===== src/rtl/seq_det_pkg.sv =====
// seq_det_pkg: shared constants and elaboration-time KMP tables for the serial pattern detector
package seq_det_pkg;
  localparam int DEFAULT_PATTERN_LEN = 4;
  localparam logic [3:0] DEFAULT_PATTERN = 4'b1001;
  function automatic int state_width(input int len);
    return (len <= 2) ? 1 : $clog2(len);
  endfunction
  // Entry q is the failure link for a matched prefix of length q; pattern bit i is pat[len-1-i].
  function automatic logic [16:0][4:0] failure_table(input logic [15:0] pat, input int len);
    logic [16:0][4:0] f;
    int k;
    f = '0;
    k = 0;
    for (int i = 1; i < len; i++) begin
      while (k > 0 && pat[4'(len-1-i)] != pat[4'(len-1-k)]) k = int'(f[5'(k)]);
      if (pat[4'(len-1-i)] == pat[4'(len-1-k)]) k++;
      f[5'(i+1)] = 5'(k);
    end
    return f;
  endfunction
  // Full transition table [state][bit], with the match wrap-around already folded in.
  function automatic logic [16:0][1:0][4:0] next_table(input logic [15:0] pat, input int len, input bit overlap);
    logic [16:0][4:0] f;
    logic [16:0][1:0][4:0] t;
    int k;
    f = failure_table(pat, len);
    t = '0;
    for (int s = 0; s < len; s++) begin
      for (int b = 0; b < 2; b++) begin
        k = s;
        while (k > 0 && int'(pat[4'(len-1-k)]) != b) k = int'(f[5'(k)]);
        if (int'(pat[4'(len-1-k)]) == b) k++;
        if (k == len) k = overlap ? int'(f[5'(len)]) : 0;
        t[5'(s)][b] = 5'(k);
      end
    end
    return t;
  endfunction
endpackage


===== src/rtl/seq_det_next.sv =====
// seq_det_next: combinational next-state and match decode from a constant transition table
module seq_det_next
  import seq_det_pkg::*;
#(
  parameter int PATTERN_LEN = DEFAULT_PATTERN_LEN,
  parameter logic [PATTERN_LEN-1:0] PATTERN = DEFAULT_PATTERN,
  parameter bit OVERLAP = 1'b1,
  parameter int SW = state_width(PATTERN_LEN)
) (
  input  logic [SW-1:0] state,
  input  logic          in,
  output logic [SW-1:0] next_state,
  output logic          match
);
  localparam logic [16:0][1:0][4:0] TRANS = next_table(16'(PATTERN), PATTERN_LEN, OVERLAP);
  assign next_state = TRANS[5'(state)][in][SW-1:0];
  assign match = (state == SW'(PATTERN_LEN-1)) && (in == PATTERN[0]);
endmodule


===== src/rtl/sequence_detector_1001.sv =====
// sequence_detector_1001: serial sync-word spotter, registered one-cycle pulse per pattern match
module sequence_detector_1001
  import seq_det_pkg::*;
#(
  parameter int PATTERN_LEN = DEFAULT_PATTERN_LEN,
  parameter logic [PATTERN_LEN-1:0] PATTERN = DEFAULT_PATTERN,
  parameter bit OVERLAP = 1'b1
) (
  input  logic clk,
  input  logic reset,
  input  logic in,
  output logic out
);
  localparam int SW = state_width(PATTERN_LEN);
  logic [SW-1:0] state, next_state;
  logic match;
  seq_det_next #(
    .PATTERN_LEN(PATTERN_LEN),
    .PATTERN(PATTERN),
    .OVERLAP(OVERLAP),
    .SW(SW)
  ) u_next (
    .state(state),
    .in(in),
    .next_state(next_state),
    .match(match)
  );
  always_ff @(posedge clk) begin
    if (!reset) begin
      state <= '0;
      out <= 1'b0;
    end else begin
      state <= next_state;
      out <= match;
    end
  end
endmodule


===== config.mk =====
export PLATFORM = asap7
export DESIGN_NAME = sequence_detector_1001
export DESIGN_NICKNAME = d
export VERILOG_FILES = /design/src/rtl/seq_det_pkg.sv /design/src/rtl/seq_det_next.sv /design/src/rtl/sequence_detector_1001.sv
export SDC_FILE = /design/constraint.sdc
export NUM_CORES = 1
export LEC_CHECK = 0
export BUFFER_PORTS_ARGS = -buffer_cell BUFx2_ASAP7_75t_R
export CAP_MARGIN = 40
export CELL_PAD_IN_SITES_DETAIL_PLACEMENT = 0
export CELL_PAD_IN_SITES_GLOBAL_PLACEMENT = 1
export CORE_AREA = 1.5 1.5 5.6 5.8
export CORNER = BC
export CTS_CLUSTER_SIZE = 25
export DETAILED_ROUTE_END_ITERATION = 10
export DIE_AREA = 0 0 7.1 7.3
export PLACE_DENSITY = 0.3
export SLEW_MARGIN = 10
export SYNTH_ARGS = -nofsm -noshare
export SYNTH_HDL_FRONTEND = slang
export SYNTH_SLANG_ARGS = --single-unit

===== constraint.sdc =====
# times in ps, capacitances in fF
create_clock -name clk -period 100 [get_ports clk]
set_input_delay 5 -clock clk [delete_from_list [all_inputs] [get_ports clk]]
set_output_delay 5 -clock clk [all_outputs]
set_load 1 [all_outputs]

===== asap7_excerpts/config.mk =====
# From asap7/config.mk (excerpt)
# The design's config.mk overrides what is set with ?=.
export DONT_USE_CELLS          = *x1p*_ASAP7* *xp*_ASAP7*
export DONT_USE_CELLS          += SDF* ICG*
export IO_PLACER_H             ?= M4
export IO_PLACER_V             ?= M5
export PLACE_DENSITY ?= 0.60
export MIN_ROUTING_LAYER       ?= M2
export MIN_CLK_ROUTING_LAYER   ?= M4
export MAX_ROUTING_LAYER       ?= M7

===== asap7_excerpts/tech.lef =====
# From asap7/lef/asap7_tech_1x_201209.lef (excerpt)
LAYER M1
  TYPE ROUTING ;
  DIRECTION VERTICAL ;
  PITCH 0.036 ;
  WIDTH 0.018 ;
END M1
LAYER M2
  TYPE ROUTING ;
  DIRECTION HORIZONTAL ;
  WIDTH 0.018 ;
  PITCH 0.045 0.036 ;
END M2
LAYER M3
  TYPE ROUTING ;
  DIRECTION VERTICAL ;
  PITCH 0.036 ;
  WIDTH 0.018 ;
END M3
LAYER M4
  TYPE ROUTING ;
  DIRECTION HORIZONTAL ;
  PITCH 0.048 ;
  WIDTH 0.024 ;
END M4
LAYER M5
  TYPE ROUTING ;
  DIRECTION VERTICAL ;
  PITCH 0.048 ;
  WIDTH 0.024 ;
END M5
LAYER M6
  TYPE ROUTING ;
  DIRECTION HORIZONTAL ;
  PITCH 0.064 ;
  WIDTH 0.032 ;
END M6
LAYER M7
  TYPE ROUTING ;
  DIRECTION VERTICAL ;
  PITCH 0.064 ;
  WIDTH 0.032 ;
  TYPE ROUTING ;
  DIRECTION VERTICAL ;
END M7
# From asap7/lef/asap7sc7p5t_28_R_1x_220121a.lef (excerpt)
SITE asap7sc7p5t
  CLASS CORE ;
  SIZE 0.054 BY 0.270 ;
END asap7sc7p5t

===== asap7_excerpts/setRC.tcl =====
# From asap7/setRC.tcl (excerpt)
# Resistance in kohm and capacitance in fF, per um of wire. Final timing uses extracted values instead.
set_layer_rc -layer M2 -resistance 4.62311E-02 -capacitance 1.84542E-01
set_layer_rc -layer M3 -resistance 3.63251E-02 -capacitance 1.53955E-01
set_layer_rc -layer M4 -resistance 2.03083E-02 -capacitance 1.89434E-01
set_layer_rc -layer M5 -resistance 1.93005E-02 -capacitance 1.71593E-01
set_layer_rc -layer M6 -resistance 1.18619E-02 -capacitance 1.76146E-01
set_layer_rc -layer M7 -resistance 1.25311E-02 -capacitance 1.47030E-01
set_wire_rc -signal -resistance 3.23151E-02 -capacitance 1.73323E-01
set_wire_rc -clock -resistance 5.13971E-02 -capacitance 1.44549E-01

===== asap7_excerpts/cells.lib =====
/* Parts of the Liberty data used for synthesis and timing (excerpt, values as in the source).
   Cells: for some kinds of gate, the type with the most instances after synthesis (run 1). It also
   covers part of the worst setup path after layout (run 1). Delay tables are given for some arcs of
   that path, cut to the rows and columns near its slews and loads. Further tables are examples,
   with their first few index points only. All files have the units and conditions of the first.
   Everything else is left out. */
/* asap7/lib/NLDM/asap7sc7p5t_INVBUF_RVT_FF_nldm_220122.lib.gz */
library (asap7sc7p5t_INVBUF_RVT_FF_nldm_211120) {
  delay_model : table_lookup;
  capacitive_load_unit (1,ff);
  leakage_power_unit : "1pW";
  time_unit : "1ps";
  voltage_unit : "1V";
  input_threshold_pct_fall : 50;
  input_threshold_pct_rise : 50;
  nom_temperature : 0;
  nom_voltage : 0.77;
  output_threshold_pct_fall : 50;
  output_threshold_pct_rise : 50;
  slew_lower_threshold_pct_fall : 10;
  slew_lower_threshold_pct_rise : 10;
  slew_upper_threshold_pct_fall : 90;
  slew_upper_threshold_pct_rise : 90;
  operating_conditions (PVT_0P77V_0C) {
    process : 1;
    temperature : 0;
    voltage : 0.77;
  }
  lu_table_template (delay_template_7x7_x1) {
    variable_1 : input_net_transition;
    variable_2 : total_output_net_capacitance;
  }
  power_lut_template (power_template_7x7_x1) {
    variable_1 : input_transition_time;
    variable_2 : total_output_net_capacitance;
  }
  cell (BUFx2_ASAP7_75t_R) {
    area : 0.0729;
    pin (Y) {
      direction : output;
      function : "A";
      timing () {
        related_pin : "A";
        timing_sense : positive_unate;
        timing_type : combinational;
        cell_rise (delay_template_7x7_x1) {
          index_1 ("5, 10, 20");
          index_2 ("1.44, 2.88");
          values ( \
            "12.833, 15.1458", \
            "14.375, 16.6819", \
            "17.1077, 19.4002" \
          );
        }
      }
    }
    pin (A) {
      direction : input;
      capacitance : 0.577042;
      rise_capacitance : 0.577042;
      fall_capacitance : 0.576706;
    }
  }
  cell (INVx1_ASAP7_75t_R) {
    area : 0.04374;
    leakage_power () {
      value : 32.6162;
    }
    pin (Y) {
      direction : output;
      function : "!A";
      timing () {
        related_pin : "A";
        timing_sense : negative_unate;
        timing_type : combinational;
        cell_rise (delay_template_7x7_x1) {
          index_1 ("10, 20, 40");
          index_2 ("0.72, 1.44");
          values ( \
            "6.61307, 8.77241", \
            "8.68634, 11.5546", \
            "11.5826, 15.3862" \
          );
        }
      }
      internal_power () {
        related_pin : "A";
        rise_power (power_template_7x7_x1) {
          index_1 ("5, 10");
          index_2 ("0.72, 1.44");
          values ( \
            "0.156114, 0.160783", \
            "0.150311, 0.153121" \
          );
        }
      }
    }
    pin (A) {
      direction : input;
      capacitance : 0.683716;
      rise_capacitance : 0.683678;
      fall_capacitance : 0.683716;
    }
  }
}
/* asap7/lib/NLDM/asap7sc7p5t_SIMPLE_RVT_FF_nldm_211120.lib.gz */
library (asap7sc7p5t_SIMPLE_RVT_FF_nldm_250407) {
  lu_table_template (delay_template_7x7) {
    variable_1 : input_net_transition;
    variable_2 : total_output_net_capacitance;
  }
  cell (AND4x1_ASAP7_75t_R) {
    area : 0.10206;
    pin (Y) {
      direction : output;
      function : "(A * B * C * D)";
      timing () {
        related_pin : "A";
        timing_sense : positive_unate;
        timing_type : combinational;
        cell_rise (delay_template_7x7) {
          index_1 ("10, 20, 40");
          index_2 ("0.72, 1.44");
          values ( \
            "20.1919, 23.0759", \
            "22.7831, 25.654", \
            "26.5672, 29.4923" \
          );
        }
      }
    }
    pin (A) {
      direction : input;
      capacitance : 0.65759;
      rise_capacitance : 0.656388;
      fall_capacitance : 0.65759;
    }
    pin (B) {
      direction : input;
      capacitance : 0.613859;
      rise_capacitance : 0.613859;
      fall_capacitance : 0.603316;
    }
    pin (C) {
      direction : input;
      capacitance : 0.612111;
      rise_capacitance : 0.612111;
      fall_capacitance : 0.600632;
    }
    pin (D) {
      direction : input;
      capacitance : 0.630056;
      rise_capacitance : 0.630056;
      fall_capacitance : 0.617848;
    }
  }
  cell (XOR2x1_ASAP7_75t_R) {
    area : 0.17496;
    cell_leakage_power : 156.966;
    leakage_power () {
      value : 156.966;
    }
    pin (Y) {
      direction : output;
      function : "(A * !B) + (!A * B)";
    }
    pin (A) {
      direction : input;
      capacitance : 1.70045;
      rise_capacitance : 1.70045;
      fall_capacitance : 1.6877;
    }
    pin (B) {
      direction : input;
      capacitance : 1.69692;
      rise_capacitance : 1.69692;
      fall_capacitance : 1.63552;
    }
  }
}
/* asap7/lib/NLDM/asap7sc7p5t_SEQ_RVT_FF_nldm_220123.lib */
library (asap7sc7p5t_SEQ_RVT_FF_nldm_220123) {
  lu_table_template (delay_template_7x7) {
    variable_1 : input_net_transition;
    variable_2 : total_output_net_capacitance;
  }
  power_lut_template (passive_power_template_7x1) {
    variable_1 : input_transition_time;
  }
  cell (DFFHQNx1_ASAP7_75t_R) {
    area : 0.2916;
    leakage_power () {
      value : 150.698;
    }
    pin (QN) {
      direction : output;
      function : "IQN";
      timing () {
        related_pin : "CLK";
        timing_sense : non_unate;
        timing_type : rising_edge;
        cell_fall (delay_template_7x7) {
          index_1 ("5, 10, 20");
          index_2 ("1.44, 2.88");
          values ( \
            "35.789, 41.5655", \
            "37.3171, 43.095", \
            "40.0331, 45.8049" \
          );
        }
      }
    }
    pin (CLK) {
      direction : input;
      capacitance : 0.52201;
      rise_capacitance : 0.517449;
      fall_capacitance : 0.52201;
      internal_power () {
        when : "(!D * !QN)";
        fall_power (passive_power_template_7x1) {
          index_1 ("5, 10, 20");
          values ( \
            "0.729938, 0.724046, 0.718802" \
          );
        }
      }
    }
    pin (D) {
      direction : input;
      capacitance : 0.62135;
      rise_capacitance : 0.62135;
      fall_capacitance : 0.619256;
    }
    ff (IQN,IQNN) {
      clocked_on : "CLK";
      next_state : "!D";
    }
  }
}

# Yosys cells after proc, flatten, opt, wreduce, memory -nomap -nowiden
# Index checks and enable logic that the tools add are counted.
# classes
n_lt_le_gt_ge	2
n_mul	0
n_bitwise	0
n_mux	4
n_div	0
reduce_logical	1
shift	0
n_eq_ne	1
add_sub_neg	0
# op_table
operator	n
binary-select mux 10 bit (select 2 bit)	1
2-to-1 mux 7 bit	1
< comparator 2 x 6 -> 1 bit, second input constant	1
2-to-1 mux 2 bit	2
equality test 2 bit, second input constant	1
< comparator 1 x 2 -> 1 bit, second input constant	1
logical AND 1 bit	1
# word_totals
memories	0
reg_bits	3
word_cells	10
mem_bits_rw	0
out_inout_bits	1
mem_bits_ro	0
latchBits	0

# Longest topological paths before layout
# Gate-level depths: netlist (run 1).
# logic_depth
ltp_word	4
mapped_depth	3
depth_no_buf	3

# Hierarchy
# Synthesis (run 1) repeated with hierarchy kept, for this count alone.
# hier_totals
cells_unflattened	14
hier_area_um2	1.808
# by_module_without_submodules
mod	seq_area_each_um2	instances	area_per_inst_um2	cells_per_inst
sequence_detector_1001	0.875	1	1.268	9
seq_det_next	0.000	1	0.539	5

# Worst setup path after synthesis (run 1)
# OpenSTA, ideal clock, no wires.
# synth_timing
path_kind	register to register
from	register state[0]
to	register state[1]
t_arrival_ps	79.1
stages_incl_launch_ff	3
slack_ps	5.7
setup_time_ps	15.2
required_ps	84.8
path_cell_list	DFFHQNx1 -> XOR2x1 -> AND3x2
# synth_between
elab_chain_len	4
# synth_lines
element	line_no	rtl
start, declared	sequence_detector_1001.sv:15	logic [SW-1:0] state, next_state;
start signal, assigned	sequence_detector_1001.sv:33	state <= next_state;
binary-select mux 10 bit (select 2 bit)	seq_det_next.sv:16	assign next_state = TRANS[5'(state)][in][SW-1:0];
2-to-1 mux 7 bit (implied by the code)	seq_det_next.sv:16	
2-to-1 mux 2 bit (implied by the code) (2 in series)	seq_det_next.sv:16	
# No other way between the ends. The select of a mux whose other input is x is not followed.
# A chain may end at the register's enable or synchronous reset.

# Worst setup path in the final report (run 1)
# layout_timing
from	register state[1]
to	register out
# layout_between
elab_chain_len	2
# layout_lines
element	line_no	rtl
equality test 2 bit	seq_det_next.sv:17	assign match = (state == SW'(PATTERN_LEN-1)) && (in == PATTERN[0]);
logical AND 1 bit	seq_det_next.sv:17	
end signal, assigned	sequence_detector_1001.sv:34	out <= match;
end, declared	sequence_detector_1001.sv:12	output logic out
# No other way between the ends.

# The excerpt's cells in the synthesized netlist (run 1)
# synth_cells_by_type
lib_cell	n	area_um2
INVx1	4	0.175
DFFHQNx1	3	0.875
XOR2x1	1	0.175
AND4x1	1	0.102
other types (3)	3	0.277
all cells	12	1.604

# Slew, load and delay along the final worst setup path (run 1)
# Loads are pin plus wire capacitance. Wire resistance can move a delay away from a plain table lookup.
# layout_path_start
path_kind	register to register
launch_clk_at_ps	25.0
# layout_arcs
lib_cell	arc	edge_in_out	wire_delay_in_ps	input_transition_ps	output_load_fF	arc_delay_ps
DFFHQNx1	CLK->QN	rise->fall	0.0	6.8	2.68	41.2
INVx1	A->Y	fall->rise	0.2	24.1	1.44	12.3
AND4x1	A->Y	rise->rise	0.1	14.8	0.69	21.3
BUFx2	A->Y	rise->rise	0.1	10.0	0.71	13.2
# layout_capture
t_arrival_ps	113.4
required_ps	115.9
slack_ps	2.6

==> impl_metrics.toml, run 1 <==
[layout]
drive_gt1_frac = 0.5455
fin_nets = 26
diodes = 0
stdcell_count = 52
syn_to_final_growth_pct = 99.98

[clocking]
numCtsBuffers = 3
path_clk_slew_ps = 7
clock_path_buffers = 2
post-cts-setup-buffers = 0
tritoncts = "done"
cts_sinks = 3
cts.htree.levels = 1
insertion_delay_ps = 25
cts_root_buf = "BUFx2"

[grt]
track_usage = 0.01018
first_global_vias = 130
gr-usage-m3 = 0.008827
top_usage_layer = "M4"
use_m4 = 0.01784
grt_pass1_wl_um = 50
grt_overflow = 0
grtUsagem2 = 0.01465
grt_max_degree = 4

[pwr]
max-vdd-ir-drop_v = 0.006686
power_density_mw_per_mm2 = 42350
power.switching_w = 0.00002949
comb_power_share = 0.076
p_clk_frac = 0.562
p_sw_frac = 0.2170
internal_power_w = 0.0001064
power.leakage_nw = 1.434
pwr-share-seq = 0.362

[sta]
hold_viol = 0
worst_pin_slew_ps = 27.95
rsz0062_at_grt = "false"
max_freq_ghz = 10.26
fin_crit_ps = 97.44
setup_viol = 0
period_share = 0.9744
fin_setup_tns_ps = 0
relSlewSlack = 0.9127
slew_viol_final = 0
clock_skew_ps = 0.9551

[setup_path]
cp-end-kind = "flip-flop"
cp-start-kind = "flip-flop"
crit_start = "state[1]"
crit_type = "flip-flop to flip-flop"
cp_max_fo = 2
critPathArrivalTime_ps = 113
required_ps = 116
r2r_start = "state[1]"

[job]
maxCapViolCount = 0

[synthesis]
yosys-top-cells-area = "DFFHQNx1 55%, INVx1 11%, XOR2x1 11%"
synth_warnings = 1
synth_cell_types = 7
syn_area_per_cell_sq_um = 0.1337
seq_area_frac_synth = 0.5455
synth_nets = 15
synthCells = 12
mappedNetlistArea_sq_um = 1.604
yosys.area.top_type = "DFFHQNx1"
synth_seq_cells = 3
synth_top_area_share = 0.5455

[die]
io_pins = 4
core_area_sq_um = 16.40
start_util = 0.09779
rows = 15
die_h_um = 7.300
die_w_um = 7.100
die_area_sq_um = 51.83

[placement]
place.gp.congestion = 0.4573
port_buffers = 3
dp_cells = 45

[detailed_routing]
avgViaCountPerCell = 2.250
vias = 117
routed_wl_um = 28
remaining_drc_errors = 0
dr.first_iter.drc_count = 3
postRouteAntennaNets = 0
firstDrtPassIters = 2
post_drt_wl_per_cell_um = 0.5385

[worst_hold_path]
hp-start = "reset"
min_path_type = "input pin to flip-flop"

[run_status]
run_status = "completed"
-- through the flow --
step | hold WS, ps | total power, W | worst slack, ps | util | area (sq um)
after floorplan | 5.676 | 0.00005565 | 5.706 | - | 1.604
after global routing | 6.094 | 0.0001411 | 0.3554 | 0.1956 | 3.208
after detailed placement | 20.87 | 0.00005868 | 4.152 | 0.1644 | 2.697
final | 6.314 | 0.0001359 | 2.557 | 0.1956 | 3.208
after global placement | 20.71 | 0.00005862 | 4.332 | 0.1644 | 2.697
after CTS | 5.724 | 0.0001370 | 2.647 | 0.1956 | 3.208
-- per-layer routing --
layer	up-vias	part of all wire	routed length, um
M1	53	-	-
M2	53	0.46	13
M3	10	0.25	7
M4	1	0.21	6
M5	0	0.071	2
M6	0	0	0
M7	-	0	0
-- state kept, by name, summed over array words and instances, names as in the netlist --
register / flops
out: 1
state: 2
-- critical path, cell delays in order (launching register included) --
cell and delay [ps]:
DFFHQNx1 41, INVx1 12, AND4x1 21, BUFx2 13
-- cells by family after synthesis --
logic type / after synthesis / synth area share
simple gates: 3 / 0.1818
buf+inv: 4 / 0.1091
xor+xnor: 1 / 0.1091
flops: 3 / 0.5455
compound gates: 1 / 0.05455
-- power by group through the flow --
stage          clock network, W   logic [W]  registers [W]
4_1_cts               0.0000774   0.0000103      0.0000492
5_1_grt               0.0000810   0.0000108      0.0000493
3_5_place_dp                  0  0.00000856      0.0000501
6_report              0.0000763   0.0000103      0.0000492
2_1_floorplan                 0  0.00000570      0.0000500
3_3_place_gp                  0  0.00000850      0.0000501
-- cell usage in the layout (no fill, tap or decap), drive strengths merged --
cell type,instances
BUF,10
INV,4
DFFHQN,3
XOR2,1
AND3,1
AND4,1
AO21,1
AND2,1
-- what timing repair did --
action	4_1_cts	5_1_grt
hold endpoints to repair	3	0
endpoints found under the setup margin	0	0
gates resized for setup	0	0
hold buffers	3	0
-- Yosys cell counts --
master / n
AO21x1: 1
AND3x2: 1
AND2x2: 1
DFFHQNx1: 3
XOR2x1: 1
INVx1: 4
AND4x1: 1
-- final timing paths --
path,slack [ps],cells past startpoint,end
min,6,3,state[1]
min reg2reg,50,2,state[1]
max,3,3,out
max reg2reg,3,3,out
-- final cells by class --
class / count / area, sq um
Inverter: 4 / 0.1750
Timing Repair Buffer: 6 / 0.4374
Multi-Input combinational cell: 5 / 0.5540
Fill cell: 86 / 13.19
Tap cell: 30 / 0.8748
Sequential cell: 3 / 0.8748
Clock buffer: 4 / 0.2916
Note: power is estimated with default switching activity, not from simulation.
==> run 2, diff against run 1 <==
--- a/config.mk
+++ b/config.mk
@@ -5,6 +5,7 @@
 export SDC_FILE = /design/constraint.sdc
 export NUM_CORES = 1
 export LEC_CHECK = 0
+export ABC_AREA = 1
 export BUFFER_PORTS_ARGS = -buffer_cell BUFx2_ASAP7_75t_R
 export CAP_MARGIN = 40
 export CELL_PAD_IN_SITES_DETAIL_PLACEMENT = 0
@@ -14,8 +15,10 @@
 export CTS_CLUSTER_SIZE = 25
 export DETAILED_ROUTE_END_ITERATION = 10
 export DIE_AREA = 0 0 7.1 7.3
-export PLACE_DENSITY = 0.3
+export PLACE_DENSITY = 0.32
 export SLEW_MARGIN = 10
 export SYNTH_ARGS = -nofsm -noshare
 export SYNTH_HDL_FRONTEND = slang
+export SYNTH_HIERARCHICAL = 1
+export SYNTH_MINIMUM_KEEP_SIZE = 0
 export SYNTH_SLANG_ARGS = --single-unit
==> run 2 against run 1 <==
Die area did not move. Combinational power rose by 24%. Sequential power fell by 2%. Non-clock buffer count fell by 2. Maximum frequency rose by 1.3%. Sequential cell count did not move. Sequential share of layout area fell by 2.1 points. Core utilization rose by 1.6 points. Largest power group unchanged.
==> impl_metrics.toml, run 2 <==
[run_status]
run_status = "completed"

[detailed_routing]
postRouteAntennaNets = 0
remaining_drc_errors = 0
post_drt_wl_per_cell_um = 0.5926
dr.first_iter.drc_count = 2
vias = 130
avgViaCountPerCell = 2.407
firstDrtPassIters = 2
routed_wl_um = 32

[layout]
stdcell_count = 54
reg.largest.list = "state: 2 flops, out: 1 flops"
nFillCells = 91
syn_to_final_growth_pct = 74.99
largest_reg_flops = 2
multi_input_area_sq_um = 0.8748
fin_nets = 28
top_register = "state"
regArea_sq_um = 0.8748
drive_gt1_frac = 0.7500
final_common_cell = "BUFx2"
layout_common_cells = "8 x BUFx2, 3 x INVx2, 3 x AND2x2, 3 x DFFHQNx1, 2 x INVx1"
diodes = 0

[sta]
max_freq_ghz = 10.40
fin_crit_ps = 96.18
hold_viol = 0
hold_ws_ps = 6.393
setup_viol = 0
slew_viol_final = 0
clock_skew_ps = 0.6733
rsz0062_at_grt = "false"
period_share = 0.9618
worst_pin_slew_ps = 19.89
relSlewSlack = 0.9378

[synthesis]
ys_top_cells_by_count = "4 x INVx1, 3 x AND2x2, 3 x DFFHQNx1"
synth_top_area_share = 0.4412
seq_area_frac_synth = 0.4412
mappedNetlistArea_sq_um = 1.983
synthCells = 16
synth_warnings = 33
syn_area_per_cell_sq_um = 0.1239
synth_cell_types = 9
yosys_most_used_dff = "DFFHQNx1"
synth_nets = 19
synth_seq_cells = 3
yosys-top-cells-area = "DFFHQNx1 44%, AND2x2 13%, INVx1 8.8%"
synthArstFlopShare = 0
yosys.area.top_type = "DFFHQNx1"
synth.most_common_cell = "INVx1"

[placement]
dp_cells = 49
place_hpwl_um = 26.80
port_buffers = 3
place.gp.congestion = 0.4573

[clocking]
tritoncts = "done"
cts_root_buf = "BUFx2"
clock_path_buffers = 2
cts.htree.levels = 1
cts_sinks = 3
numCtsBuffers = 3
insertion_delay_ps = 25
path_clk_slew_ps = 7

[pwr]
internal_power_w = 0.0001058
p_clk_frac = 0.558
pwr-share-seq = 0.349
comb_power_share = 0.093
power_density_mw_per_mm2 = 39810
power.switching_w = 0.00003232
p_sw_frac = 0.2340
max-vdd-ir-drop_v = 0.005441
power.leakage_nw = 1.723

[setup_path]
cp-end-kind = "flip-flop"
cp-start-kind = "flip-flop"
critPathArrivalTime_ps = 112
cp_max_fo = 4
required_ps = 116
crit_type = "flip-flop to flip-flop"

[grt]
first_global_vias = 161
track_usage = 0.01132
grt_pass1_wl_um = 57
grt_overflow = 0
grt_max_degree = 5

[die]
io_pins = 4
core_area_sq_um = 16.40
die_area_sq_um = 51.83
rows = 15
start_util = 0.1209
die_h_um = 7.300
die_w_um = 7.100

[job]
maxCapViolCount = 0

[worst_hold_path]
min_path_type = "input pin to flip-flop"
==> run 2: cell types whose count changed after synthesis <==
cell / before / now
OAI21x1: 0 / 1
NOR2x2: 0 / 1
XOR2x1: 1 / 0
AND2x2: 1 / 3
AND4x1: 1 / 0
INVx2: 0 / 1
AO21x2: 0 / 1
AO21x1: 1 / 0
AND2x4: 0 / 1
==> run 2: cell type report <==
cell class / instances / share of cell area
sequential: 3 / 0.2521
multi-input combinational: 8 / 0.2521
tap: 30 / 0.2521
clock buffer: 4 / 0.08403
timing repair buffer: 4 / 0.08403
inverter: 5 / 0.07563
==> run 2: final timing paths <==
kind / slack (ps) / to / cells after the start / start
setup reg to reg: 4 / state[1] / 4 / state[0]
hold reg to reg: 59 / out / 3 / state[1]
hold / removal: 6 / state[0] / 3 / reset
setup / recovery: 4 / state[1] / 4 / state[0]
==> run 2: logic make-up (layout without fill, tap and decap cells) <==
| logic type | after synthesis | after routing | synth area share |
|---|---|---|---|
| flops | 3 | 3 | 0.4412 |
| buf+inv | 5 | 13 | 0.1176 |
| compound gates | 2 | 2 | 0.1103 |
| simple gates | 6 | 6 | 0.3309 |
==> run 2: what timing repair did <==
item | 4_1_cts | 5_1_grt
hold buffers | 1 | 0
gates resized for setup | 0 | 2
endpoints found under the setup margin | 0 | 2
endpoints found under the hold margin | 3 | 0
setup buffers | 0 | 0
==> run 2: metrics by stage <==
stage	worst slack [ps]	utilization	power, W	area, sq um	setup TNS (ps)
after detailed placement	-2.511	0.1876	0.00006062	3.076	-4.383
after floorplan	0.2761	-	0.00005717	1.983	0
after global routing	2.955	0.2116	0.0001436	3.470	0
after CTS	1.334	0.2098	0.0001383	3.441	0
after global placement	-2.974	0.1876	0.00006052	3.076	-4.522
final	3.818	0.2116	0.0001381	3.470	0
==> run 2: layer usage <==
layer  global-route usage  wire, um  share of wire
M2                0.01607        13           0.41
M3                0.01198         9           0.28
M4                0.01460         4           0.13
M5                0.01696         4           0.13
M6                      0         0              0
M7                      0         0              0
==> run 2: power groups by stage <==
| stage | combinational (W) | clock [W] | sequential [W] |
|---|---|---|---|
| 2_1_floorplan | 0.00000856 | 0 | 0.0000486 |
| 3_3_place_gp | 0.0000119 | 0 | 0.0000486 |
| 3_5_place_dp | 0.0000119 | 0 | 0.0000487 |
| 4_1_cts | 0.0000128 | 0.0000777 | 0.0000478 |
| 5_1_grt | 0.0000134 | 0.0000821 | 0.0000482 |
| 6_report | 0.0000128 | 0.0000771 | 0.0000482 |
==> run 2: worst max-delay path, stage by stage (launching register included) <==
cell and delay, ps:
DFFHQNx1 38, INVx2 11, AND2x4 16, NOR2x2 6
AND2x2 14
